[src/rtl/mul_seq_16bit.sv]
// rtl/mul_seq_16bit.sv - sequential 16x16 shift-and-add multiplier built around adder_16bit

// Combinational 16-bit adder stage with status flags.
module adder_16bit (
    input  logic [15:0] X,
    input  logic [15:0] Y,
    output logic [15:0] Z,
    output logic        carry,
    output logic        sign,
    output logic        zero,
    output logic        parity,
    output logic        overflow
);

    // Unsigned sum with carry-out, plus flags derived from the 16-bit result.
    always_comb begin
        {carry, Z} = {1'b0, X} + {1'b0, Y};
        sign       = Z[15];
        zero       = (Z == 16'h0000);
        parity     = ^Z;
        overflow   = (X[15] == Y[15]) && (Z[15] != X[15]);
    end

endmodule

// Unsigned multiplier: one adder pass per clock, 16 passes per product.
module mul_seq_16bit (
    input  logic        clk,
    input  logic        rst_n,
    input  logic        start,
    input  logic [15:0] X,
    input  logic [15:0] Y,
    output logic [31:0] P,
    output logic        busy,
    output logic        done,
    output logic        zero,
    output logic        wide
);

    localparam logic [0:0] IDLE = 1'b0;
    localparam logic [0:0] RUN  = 1'b1;

    logic [0:0]  state;
    logic [15:0] a_reg;
    logic [15:0] h_reg;
    logic [15:0] l_reg;
    logic [4:0]  cnt;

    logic [15:0] sum;
    logic        sum_carry;
    logic        unused_sign;
    logic        unused_zero;
    logic        unused_parity;
    logic        unused_overflow;

    logic [15:0] h_next;
    logic [15:0] l_next;
    logic        last_iter;

    // High partial product plus latched multiplicand; only Z and carry are consumed.
    adder_16bit u_adder (
        .X        (h_reg),
        .Y        (a_reg),
        .Z        (sum),
        .carry    (sum_carry),
        .sign     (unused_sign),
        .zero     (unused_zero),
        .parity   (unused_parity),
        .overflow (unused_overflow)
    );

    // Next partial product: add-and-shift when the current multiplier bit is set,
    // shift only otherwise. The adder carry becomes the MSB, so nothing is lost.
    always_comb begin
        h_next = {1'b0, h_reg[15:1]};
        l_next = {h_reg[0], l_reg[15:1]};
        if (l_reg[0]) begin
            h_next = {sum_carry, sum[15:1]};
            l_next = {sum[0], l_reg[15:1]};
        end
        last_iter = (cnt == 5'd15);
    end

    // Control state, operand registers and iteration counter.
    always_ff @(posedge clk or negedge rst_n) begin
        if (!rst_n) begin
            state <= IDLE;
            a_reg <= 16'h0000;
            h_reg <= 16'h0000;
            l_reg <= 16'h0000;
            cnt   <= 5'd0;
        end else begin
            case (state)
                IDLE: begin
                    if (start) begin
                        a_reg <= X;
                        h_reg <= 16'h0000;
                        l_reg <= Y;
                        cnt   <= 5'd0;
                        state <= RUN;
                    end
                end
                RUN: begin
                    h_reg <= h_next;
                    l_reg <= l_next;
                    cnt   <= cnt + 5'd1;
                    if (last_iter) begin
                        state <= IDLE;
                    end
                end
                default: state <= IDLE;
            endcase
        end
    end

    // Result register and flags update only on the completing edge; done is a one-cycle pulse.
    always_ff @(posedge clk or negedge rst_n) begin
        if (!rst_n) begin
            P    <= 32'h0000_0000;
            zero <= 1'b1;
            wide <= 1'b0;
            done <= 1'b0;
        end else begin
            done <= 1'b0;
            if (state == RUN && last_iter) begin
                P    <= {h_next, l_next};
                zero <= ({h_next, l_next} == 32'h0000_0000);
                wide <= (h_next != 16'h0000);
                done <= 1'b1;
            end
        end
    end

    assign busy = (state == RUN);

endmodule

[config.mk]
export PLATFORM = asap7
export DESIGN_NAME = mul_seq_16bit
export DESIGN_NICKNAME = d
export VERILOG_FILES = /design/src/rtl/mul_seq_16bit.sv
export SDC_FILE = /design/constraint.sdc
export NUM_CORES = 1
export LEC_CHECK = 0
export BUFFER_PORTS_ARGS = -buffer_cell BUFx2_ASAP7_75t_R
export CAP_MARGIN = 10
export CORE_MARGIN = 1
export CORE_UTILIZATION = 36
export CORNER = BC
export CTS_CLUSTER_DIAMETER = 30
export DETAILED_ROUTE_END_ITERATION = 6
export GPL_ROUTABILITY_DRIVEN = 0
export PLACE_DENSITY_LB_ADDON = 0.15
export SYNTH_ARGS = -nofsm -noshare
export SYNTH_HDL_FRONTEND = slang
export SYNTH_SLANG_ARGS = --single-unit
[constraint.sdc]
# times in ps, capacitances in fF
create_clock -name clk -period 405 [get_ports clk]
set_input_delay 0 -clock clk [delete_from_list [all_inputs] [get_ports clk]]
set_output_delay 0 -clock clk [all_outputs]
set_load 2 [all_outputs]
### Word-level counts from Yosys, hierarchy flattened

Index checks and enable logic that the tools add are counted.

| cells by class | value |
|---|---|
| $add $sub $neg | 2 |
| multipliers | 0 |
| divide/modulo/power cells | 0 |
| order comparisons | 0 |
| equal/unequal tests | 2 |
| shifts and indexed selects | 0 |
| muxes and demuxes | 12 |
| bitwise gates (word level) | 1 |
| reductions and logical operators | 4 |

Operators with widths:

| operator | number |
|---|---|
| $mux W16 | 4 |
| $pmux W16 S2 | 2 |
| $logic_not A32 Y1 | 1 |
| $add A16 B16 Y17 | 1 |
| $reduce_bool A16 Y1 | 1 |
| $pmux W5 S2 | 1 |
| $add A5 B1 Y5 const B | 1 |
| $eq A5 B4 Y1 const B | 1 |
| $mux W5 | 1 |
| $mux W1 | 3 |
| $ne A2 B2 Y1 const B | 1 |
| $pmux W1 S2 | 1 |
| $reduce_and A2 Y1 | 1 |
| $logic_and A1 B1 Y1 | 1 |
| $not A1 Y1 | 1 |

| storage, ports and cells | value |
|---|---|
| register bits after elaboration | 89 |
| latch bits | 0 |
| RAM bits | 0 |
| ROM bits | 0 |
| word-level logic and storage cells | 30 |
| memories | 0 |

### Logic depth before layout (Yosys ltp)

Gate-level depths: netlist of run 1.

| logic depth | value |
|---|---|
| word-level depth | 3 |
| mapped depth | 10 |
| gate-level depth less buffers | 10 |

### By module

Synthesis of run 1 repeated with hierarchy kept, for this count alone.

| unflattened totals | value |
|---|---|
| cells, all modules | 568 |
| area total of the unflattened synthesis | 78.149 um^2 |

By module, submodules not included:

| module | instances | cells each | area each (um^2) | seq. area each (um^2) |
|---|---|---|---|---|
| mul_seq_16bit | 1 | 439 | 63.204 | 33.738 |
| adder_16bit | 1 | 129 | 14.944 | 0.000 |

### Least setup slack after synthesis of run 1

OpenSTA, ideal clock, no wires.

| timing | value |
|---|---|
| path kind | register to register |
| start point | register h_reg[0] |
| end point | register zero |
| library setup time | 14.7 ps |
| arrival | 279.9 ps |
| data required time | 390.3 ps |
| path slack | 110.4 ps |
| stages on the path, launching flop included | 11 |
| clock period less this slack | 294.6 ps |
| cell sequence | DFFASRHQNx1 -> NOR2x1 -> FAx1 -> OAI21x1 -> AO21x1 -> AO221x1 -> OA221x2 -> NOR3x1 -> AND5x1 -> AND5x2 -> AO22x2 |

| between the ends | value |
|---|---|
| word-level cells in the longest chain between the ends | 3 |

RTL lines:

| item | RTL line | source |
|---|---|---|
| from (decl) | 45 | `logic [15:0] h_reg;` |
| from (signal assigned) | 104 | `h_reg <= h_next;` |
| $add A16 B16 Y17 | 17 | `{carry, Z} = {1'b0, X} + {1'b0, Y};` |
| $mux W16 | 77 | `if (l_reg[0]) begin` |
| $logic_not A32 Y1 * | 127 | `zero <= ({h_next, l_next} == 32'h0000_0000);` |
| to (signal assigned) | 127 |  |
| to (decl) | 36 | `output logic zero,` |

Every way passes the cells marked *; elsewhere a longest branch is shown, timed or not.
A chain may end at the register's enable or synchronous reset.

### Final worst setup path of run 1

| timing | value |
|---|---|
| start point | register h_reg[1] |
| end point | register zero |

| between the ends | value |
|---|---|
| word-level cells in the longest chain between the ends | 3 |

RTL lines:

| item | RTL line |
|---|---|
| $add A16 B16 Y17 | 17 |
| $mux W16 * | 77 |
| $logic_not A32 Y1 * | 127 |

Marks and branches as above.

==> results of run 1 <==
## synthesized netlist by cell type, types with 2 or more instances
cell,n
NOR2x1,26
OR2x2,14
XOR2x2,12
AOI221x1,4
AND2x2,26
INVx1,64
AND5x1,4
AO21x1,55
OR5x1,2
OAI21x1,13
BUFx3,8
AO211x2,2
NAND3x1,3
BUFx6f,4
OR3x1,27
AOI22x1,5
MAJx2,7
OAI22x1,2
AOI21x1,20
AOI211x1,6
XOR2x1,2
AND3x1,28
OA21x2,24
AO221x1,7
AO22x1,2
NAND2x1,65
OR3x2,2
BUFx2,34
OA211x2,23
DFFASRHQNx1,89
OA22x2,3
OR4x1,6
AO32x1,2
NOR3x1,4
XNOR2x2,9
AND4x1,11
## placed cells by master (no fill, tap or decap), types with 14 or more instances in the layout
cell type    instances
BUFx2              176
DFFASRHQNx1         89
TIEHIx1             89
NAND2x1             65
INVx1               64
AO21x1              55
AND3x1              28
OR3x1               27
NOR2x1              26
AND2x2              26
OA21x2              24
OA211x2             23
AOI21x1             20
OR2x2               14
## area by class of cell
type                            count  share of cell area, %
Sequential cell                    89                   32.0
Inverter                           64                   2.65
Clock inverter                      6                   1.70
Timing Repair Buffer              183                   12.8
Clock buffer                       10                   1.04
Tap cell                          112                   3.09
Tie cell                           89                   3.69
Multi-Input combinational cell    425                   43.1
## critical path, cell delays in order (launching register included)
cell and delay, ps:
DFFASRHQNx1 52, INVx1 17, FAx1 31, OAI21x1 25, AO21x1 30, AO221x1 26
OA221x2 31, NOR3x1 9, AND5x1 32, AND5x2 32, AO22x2 16
## metal layers
layer	global-route usage [%]	up-vias	routed length, um
M7	0	-	0
M6	0	0	0
M5	2.06	0	58
M4	1.82	67	157
M3	16.9	356	1020
M2	19.2	3773	784
M1	-	2526	-
## per-stage QoR
step	cell area [um^2]	hold WS (ps)	instances	setup slack (ps)	utilization (%)
floorplan	89.8	-25.8	714	110	-
global placement	94.9	14.8	856	101	40.8
detailed placement	94.9	15.0	856	94.2	40.8
CTS	106	1.82	978	90.1	45.4
global route	106	0.689	978	79.7	45.4
finish	106	2.15	978	89.5	45.4
## worst max path at each step
stage / end / start / cells after the start / slack [ps]
6_report: zero$_DFFE_PN1P_ / h_reg[1]$_DFFE_PN0P_ / 10 / 90
5_1_grt: zero$_DFFE_PN1P_ / h_reg[1]$_DFFE_PN0P_ / 10 / 80
4_1_cts: zero$_DFFE_PN1P_ / h_reg[1]$_DFFE_PN0P_ / 10 / 90
3_5_place_dp: zero$_DFFE_PN1P_ / h_reg[1]$_DFFE_PN0P_ / 10 / 94
3_3_place_gp: zero$_DFFE_PN1P_ / h_reg[0]$_DFFE_PN0P_ / 10 / 101
2_1_floorplan: zero$_DFFE_PN1P_ / h_reg[0]$_DFFE_PN0P_ / 10 / 110
## report_power, final
| part | internal (W) | switching [W] |
|---|---|---|
| clock | 0.0000820 | 0.000145 |
| combinational | 0.000756 | 0.000792 |
| sequential | 0.000571 | 0.000218 |
## kinds of logic (layout without fill, tap and decap cells)
kind of cell             Yosys count  after routing
flip-flops                        89             89
buffers and inverters            111            263
XOR/XNOR                          23             23
AO/OA/AOI/OAI                    174            174
AND/OR/NAND/NOR                  220            220
adder cells (fa/ha/maj)            8              8
other                              1             89
==> metrics, run 1 <==
Yosys cell types=47; post-synthesis adder-cell area fraction=1.31%; number of I/O pins=71; Buffers on Ports=70; Layout Nets=897; Area Growth Syn to Fin=22.8%; vias=6722; post-synth top area share=39.3%; Die ar.=304 um^2; Final ANT Viol Nets=0; CTS Hold Bufs=106; Die Wd=17.4 um; Hold WC Path Type=input pin to asynchronous set/reset pin; Reg2Reg Setup Slack=between 80 and 90 ps; maximum VDD drop=0.00541 V; clk buf depth=2; Worst EP arrival=353 ps; diode count=0; clock skew after layout=just over 5 ps; synth warn=1; max FFs per register=32; WS Path Type=flip-flop to flip-flop; slew margin rel.=between 30% and 40%; final wirelength=between 2000 and 2500 um; largest net degree at the start of global routing=56; Critical Path Start Type=flip-flop; share of cells above drive strength 1=38.0%; WL/cell=approximately 2.1 um; Crit. End Element=flip-flop; outcome=finished clean; # fillers=between 1000 and 1500; Core Region=233 um^2; vias in the first global route=6381; Clock Sink Count=89; Starting DRT DRC Count=227; RSZ-0062 raised after global routing=no; DP HPWL=around 1400 um; ys async rst share=100%; leading post-synthesis cells by cell area=DFFASRHQNx1 39%, NAND2x1 6.6%, AO21x1 5.6%; pwr dens=24300 mW/mm^2; cells on worst reg2reg path=10; PnR Total Power=0.00257 W; required time worst endpoint=442 ps; crit path max fanout=5; top_reg_cell synth=DFFASRHQNx1; Post-CTS Setup Bufs=0; CTS root buf=BUFx4; synthesized area=85.9 um^2; Rows=56; simple-gate share of the synthesized area=23.8%; largest family of logic cells by synthesized area=simple AND/OR/NAND/NOR gates; Skew-Pair Late Insertion Delay=~52 ps; Seq cells post-synth=slightly below 90; post-synthesis xor/xnor area fraction=about 4.3%; leakage power=54.2 nW; initial cell density of the core=a little under two fifths; compound-cell area share of the yosys netlist=between 20% and 30%; Max Fclk=about 3.2 GHz; first-pass GRT wire length=3200 um; most flop-heavy register=P; crit share post-route=77.9%; Worst-path clk slew=between 20 and 30 ps; Reg area=33.7 um^2; Avg Inst Size Synth=roughly 0.14 um^2; minimum clock period=315 ps; Cells after Synth=626; TritonCTS Buffers=9; sequential-to-total area share from yosys stat=about 40%; Final setup viols=0; Slew @ Worst Pin=213 ps; drt drc=0; Slew Limit Fails=0; Post-CTS Resized=0; grt ovf=0; r2r startpoint=h_reg[1]$_DFFE_PN0P_; global-route usage over all layers=8.21%; H-Tree Depth=3; worst reg2reg endpoint=zero$_DFFE_PN1P_; Multi-input gate area=45.4 um^2; DRT Pass-1 Iters=4; Setup TNS=0 ps; height of the die=17.4 um; CTS tree=built; Final Hold Vio Count=0; Via-to-Cell Ratio=6.87; Synth area leader=DFFASRHQNx1; max cap viols=0
Power figures use the tool's default switching activity.
==> run 2, diff against run 1 <==
clock period = 290 ps   (was 405 ps; I/O delays follow)
==> run 2 against run 1 <==
Non-clock buffer count rose by 35. Core utilization rose by 0.93 points. Critical path type unchanged. Final cell count rose by 3.6%. Die area did not move. Largest power group unchanged. Critical path depth fell by 2. Clock power rose by 24%. Clock-buffer cell count did not move. Sequential cell count did not move. Fmax rose by 9.8%.
==> metrics, run 2 (synthesis results as in run 1) <==
minimum clock period=287 ps (was 315 ps); clock skew after layout=3.57 ps (was 5.11 ps); initial cell density of the core=36.9% (unchanged); routed wl M4=123 um (was 157 um); max cap viols=0 (unchanged); CTS tree=built (unchanged); Worst EP arrival=323 ps (was 353 ps); RSZ-0062 raised after global routing=yes (was no); vias in the first global route=6689 (was 6381); Final setup viols=0 (unchanged); slew margin rel.=54.7% (was 33.6%); required time worst endpoint=326 ps (was 442 ps); Layout Nets=932 (was 897); largest net degree at the start of global routing=47 (was 56); drt drc=0 (unchanged); Setup TNS=0 ps (unchanged); number of I/O pins=71 (unchanged); Starting DRT DRC Count=155 (was 227); DRT Pass-1 Iters=4 (unchanged); H-Tree Depth=3 (unchanged); worst path cell trace=OA222x2, OR3x1, OR3x2, AO21x1, OA211x2, OR3x2, AND5x2, AOI22x1 (was INVx1, FAx1, OAI21x1, AO21x1, AO221x1, OA221x2, NOR3x1, AND5x1, AND5x2, AO22x2); final wirelength=2070 um (was 2020 um); most used cell along the critical path=OR3x2; Hold WC Path Type=input pin to flip-flop (was input pin to asynchronous set/reset pin); max FFs per register=32 (unchanged); maximum VDD drop=0.00900 V (was 0.00541 V); leakage power=56.6 nW (was 54.2 nW); global-route usage over all layers=8.41% (was 8.21%); WS Path Type=flip-flop to flip-flop (unchanged); crit path max fanout=8 (was 5); first-pass GRT wire length=3280 um (was 3200 um); Clock Sink Count=89 (unchanged); Multi-input gate area=45.5 um^2 (was 45.4 um^2); Slew Limit Fails=0 (unchanged); commonest non-fill, non-tap cells in the layout=183 x BUFx2, 89 x DFFASRHQNx1, 89 x TIEHIx1 (was 176 x BUFx2, 89 x DFFASRHQNx1, 89 x TIEHIx1); diode count=0 (unchanged); Layout Cells excl Fill=1013 (was 978); CP max-delay cell=DFFASRHQNx1 (unchanged); Die ar.=304 um^2 (unchanged); Die Wd=17.4 um (unchanged); pwr dens=34100 mW/mm^2 (was 24300 mW/mm^2); vias=6878 (was 6722); grt ovf=0 (unchanged); Core Region=233 um^2 (unchanged); height of the die=17.4 um (unchanged); dpl ws=-0.213 ps (was 94.2 ps); Via-to-Cell Ratio=6.79 (was 6.87); Buffers on Ports=70 (unchanged); final worst slack=2.73 ps (was 89.5 ps); Slew @ Worst Pin=145 ps (was 213 ps); most flop-heavy register=P (unchanged); WL/cell=2.04 um (was 2.07 um); Reg area=33.7 um^2 (unchanged); outcome=finished clean (unchanged); Crit. End Element=flip-flop (unchanged); # fillers=1284 (was 1261); Crit path largest cell delay=64 ps (was 52 ps); clk buf depth=2 (unchanged); DP HPWL=1430 um (was 1380 um); share of cells above drive strength 1=40.6% (was 38.0%); M2 wire length=842 um (was 784 um); end-of-flow core utilization=46.3% (was 45.4%); Skew-Pair Late Insertion Delay=51 ps (was 52 ps); crit share post-route=99.1% (was 77.9%); CTS root buf=BUFx4 (unchanged); Final ANT Viol Nets=0 (unchanged); Final Hold Vio Count=0 (unchanged); TritonCTS Buffers=9 (unchanged); M3 wire length=1040 um (was 1020 um); most common cell after layout, fill and taps aside=BUFx2 (unchanged); Rows=56 (unchanged); placed insts=879 (was 856); Area Growth Syn to Fin=25.4% (was 22.8%); Max Fclk=3.48 GHz (was 3.17 GHz); Worst-path clk slew=23 ps (was 27 ps); Critical Path Start Type=flip-flop (unchanged)
run 2: what timing repair did:
| action | CTS | global route |
|---|---|---|
| setup endpoints to repair | 1 | 2 |
| pin swaps | 2 | 12 |
| endpoints found under the hold margin | 73 | 0 |
| setup buffers | 3 | 3 |
| hold buffers | 112 | 0 |
| cloned | 0 | 0 |
| resized for setup | 0 | 1 |
run 2: where the power goes:
group / internal (W) / switching [W]
clock network: 0.0000958 / 0.000187
registers: 0.000797 / 0.000270
logic: 0.00116 / 0.00117
total: 0.00205 / 0.00163
run 2: layout make-up:
class,count,area share (%)
Inverter,64,2.61
Timing Repair Buffer,218,15.4
Multi-Input combinational cell,425,42.2
Clock inverter,6,0.934
Tap cell,112,3.03
Sequential cell,89,31.3
Tie cell,89,3.61
Clock buffer,10,0.921
run 2: path summary, 6_finish.rpt:
check	from	endpoint	slack (ps)	cells after the start
min in group asynchronous	rst_n	zero$_DFFE_PN1P_	8	6
max in group asynchronous	rst_n	a_reg[9]$_DFFE_PN0P_	216	6
worst max register to register	h_reg[2]$_DFFE_PN0P_	wide$_DFFE_PN0P_	3	8
worst max-delay path	h_reg[2]$_DFFE_PN0P_	wide$_DFFE_PN0P_	3	8
worst min register to register	wide$_DFFE_PN0P_	wide$_DFFE_PN0P_	42	1
worst min-delay path	X[3]	a_reg[3]$_DFFE_PN0P_	6	6
run 2: critical path: cells and delay by family, from the launching register on:
family             cells  cell delay, ps
AOI/OAI and AO/OA      4              94
DFF                    1              64
and+or+nand+nor        4             112
run 2: metrics by stage:
step,hold slack [ps],power (W),area (um^2)
global placement,15.1,0.00330,97.0
CTS,3.75,0.00367,107
global route,3.72,0.00381,108
floorplan,-25.8,0.00296,89.8
finish,5.91,0.00368,108
detailed placement,15.2,0.00331,97.0
run 2: per-layer routing:
metal  part of all wire (%)  vias up  GRT usage, %
M6                        0        0             0
M2                       41     3904          19.6
M7                        0        -             0
M4                      5.9       66          1.31
M1                        -     2595             -
M5                      3.1        0          2.50
M3                       50      313          17.5
==> run 3, diff against run 2 <==
PLACE_DENSITY = 0.58   (was unset)
PLACE_DENSITY_LB_ADDON = unset   (was 0.15)
==> run 3 against run 2 <==
The run now ends with setup timing unresolved. Clock-buffer cell count stayed put. Core utilization is 0.39 points higher. Sequential cell count is the same. Sequential power is 4% lower. Die area unchanged. Via count increased by 2.1%. Total power is 1.7% higher. Fmax shrank 1.1%.
==> metrics, run 3 (synthesis results as in run 1) <==
outcome=finished with violations (was finished clean); failing checks=setup timing; Die ar.=304 um^2 (unchanged); Final setup viols=1 (was 0); Max Fclk=3.44 GHz (was 3.48 GHz); Worst EP arrival=327 ps (was 323 ps); Final Instance Area=109 um^2 (was 108 um^2); Crit. End Element=flip-flop (unchanged); most flop-heavy register=P (unchanged); M3 wire length=1030 um (was 1040 um); Core Region=233 um^2 (unchanged); Clock Sink Count=89 (unchanged); pwr dens=34400 mW/mm^2 (was 34100 mW/mm^2); max cap viols=0 (unchanged); Skew-Pair Late Insertion Delay=51 ps (about the same); Buffers on Ports=70 (unchanged); WHS Endpoint=l_reg[14]$_DFFE_PN0P_ (was a_reg[3]$_DFFE_PN0P_); r2r startpoint=a_reg[0]$_DFFE_PN0P_ (was h_reg[2]$_DFFE_PN0P_); global-route usage over all layers=8.10% (was 8.41%); Crit path largest cell delay=47 ps (was 64 ps); vias=7019 (was 6878); Multi-input gate area=45.5 um^2 (unchanged); TritonCTS Buffers=9 (unchanged); CTS tree=built (unchanged); Final Hold Vio Count=0 (unchanged); crit path max fanout=5 (was 8); largest net degree at the start of global routing=47 (unchanged); end-of-flow core utilization=46.7% (was 46.3%); worst path cell trace=NOR2x1, FAx1, OAI21x1, AO21x2, AO221x1, OA221x2, NOR3x1, AND5x1, AND5x2, AO22x2 (was OA222x2, OR3x1, OR3x2, AO21x1, OA211x2, OR3x2, AND5x2, AOI22x1); WS Path Type=flip-flop to flip-flop (unchanged); PnR Total Power=0.00374 W (was 0.00368 W); final worst slack=-0.408 ps (was 2.73 ps); worst slack on hold paths=1.87 ps (was 5.91 ps); Starting DRT DRC Count=156 (was 155); highest metal used=M5 (unchanged); Layout Nets=937 (was 932); Final ANT Viol Nets=0 (unchanged); Cell Area, Placed=97.1 um^2 (was 97.0 um^2); clk buf depth=2 (unchanged); Hold WC Path Type=input pin to flip-flop (unchanged); Reg area=33.7 um^2 (unchanged); maximum VDD drop=0.00978 V (was 0.00900 V); commonest non-fill, non-tap cells in the layout=178 x BUFx2, 89 x DFFASRHQNx1, 89 x TIEHIx1 (was 183 x BUFx2, 89 x DFFASRHQNx1, 89 x TIEHIx1); CP max-delay cell=DFFASRHQNx1 (unchanged); Slew @ Worst Pin=149 ps (was 145 ps); Slew Limit Fails=0 (unchanged); Critical Path Start Type=flip-flop (unchanged); Reg2Reg Setup Slack=-0.4 ps (was 3 ps); WL/cell=2.01 um (was 2.04 um); Area Growth Syn to Fin=26.4% (was 25.4%); number of I/O pins=71 (unchanged); DP HPWL=1420 um (was 1430 um); slew margin rel.=53.5% (was 54.7%); Die Wd=17.4 um (unchanged); routed wl M4=158 um (was 123 um); initial cell density of the core=36.9% (unchanged); height of the die=17.4 um (unchanged); crit share post-route=100% (was 99.1%); max FFs per register=32 (unchanged); hold_sp=Y[14] (was X[3]); CTS root buf=BUFx4 (unchanged); first-pass GRT wire length=3170 um (was 3280 um); most common cell after layout, fill and taps aside=BUFx2 (unchanged); diode count=0 (unchanged); minimum clock period=290 ps (was 287 ps); DRT Pass-1 Iters=4 (unchanged); M2 wire length=813 um (was 842 um); cells on worst reg2reg path=10 (was 8); drt drc=0 (unchanged); clock skew after layout=4.86 ps (was 3.57 ps); Rows=56 (unchanged); worst reg2reg endpoint=zero$_DFFE_PN1P_ (was wide$_DFFE_PN0P_); leakage power=57.5 nW (was 56.6 nW); # fillers=1236 (was 1284); grt ovf=0 (unchanged); vias in the first global route=6341 (was 6689); Worst-path clk slew=23 ps (about the same); final wirelength=2050 um (was 2070 um); Via-to-Cell Ratio=6.89 (was 6.79); H-Tree Depth=3 (unchanged); RSZ-0062 raised after global routing=yes (unchanged); required time worst endpoint=327 ps (was 326 ps); share of cells above drive strength 1=41.1% (was 40.6%); Hold Path Stages=6 (unchanged)
run 3: worst max-delay path by stage:
stage / endpoint / depth (start not counted) / start / slack [ps]
CTS: zero$_DFFE_PN1P_ / 10 / h_reg[0]$_DFFE_PN0P_ / 0.1
detailed placement: zero$_DFFE_PN1P_ / 10 / a_reg[0]$_DFFE_PN0P_ / -1
global route: zero$_DFFE_PN1P_ / 10 / a_reg[0]$_DFFE_PN0P_ / -8
finish: zero$_DFFE_PN1P_ / 10 / a_reg[0]$_DFFE_PN0P_ / -0.4
global placement: zero$_DFFE_PN1P_ / 10 / a_reg[0]$_DFFE_PN0P_ / 5
floorplan: zero$_DFFE_PN1P_ / 10 / a_reg[0]$_DFFE_PN0P_ / 5
run 3: power breakdown:
group / leakage [nW] / switching (W) / internal [W]
combinational: 45.8 / 0.00122 / 0.00120
clock: 1.30 / 0.000185 / 0.000107
sequential: 10.4 / 0.000229 / 0.000797
total: 57.5 / 0.00163 / 0.00211
run 3: cell type report:
type	count	area share, %
clock buffers	10	1.01
clock inverters	6	0.940
inverters	64	2.60
multi-input cells	425	41.9
flip-flops and latches	89	31.1
well taps	112	3.01
tie cells	89	3.58
repair buffers	223	15.9
run 3: worst max-delay path, delay by kind of cell (launching register included):
family,cells,cell delay [ps]
fa+ha+maj,1,26
simple gates,4,79
flops,1,47
compound gates,5,122
run 3: what timing repair did:
action / CTS / global route
pin swaps: 5 / 12
setup buffers: 4 / 10
gates resized for setup: 2 / 0
hold buffers: 107 / 1
endpoints found under the hold margin: 75 / 1
setup endpoints to repair: 2 / 2
run 3: per-stage QoR:
step | setup TNS [ps] | cells | worst slack, ps
6_report | -0.408 | 1018 | -0.408
4_1_cts | 0 | 1007 | 0.100
3_5_place_dp | -1.25 | 880 | -1.25
2_1_floorplan | 0 | 714 | 5.08
5_1_grt | -7.90 | 1018 | -7.90
3_3_place_gp | 0 | 880 | 4.55
run 3: per-layer routing:
layer,global-route usage [%],vias up
M6,0,0
M5,1.85,0
M2,19.3,3983
M3,16.6,372
M7,0,-
M1,-,2605
M4,1.71,59
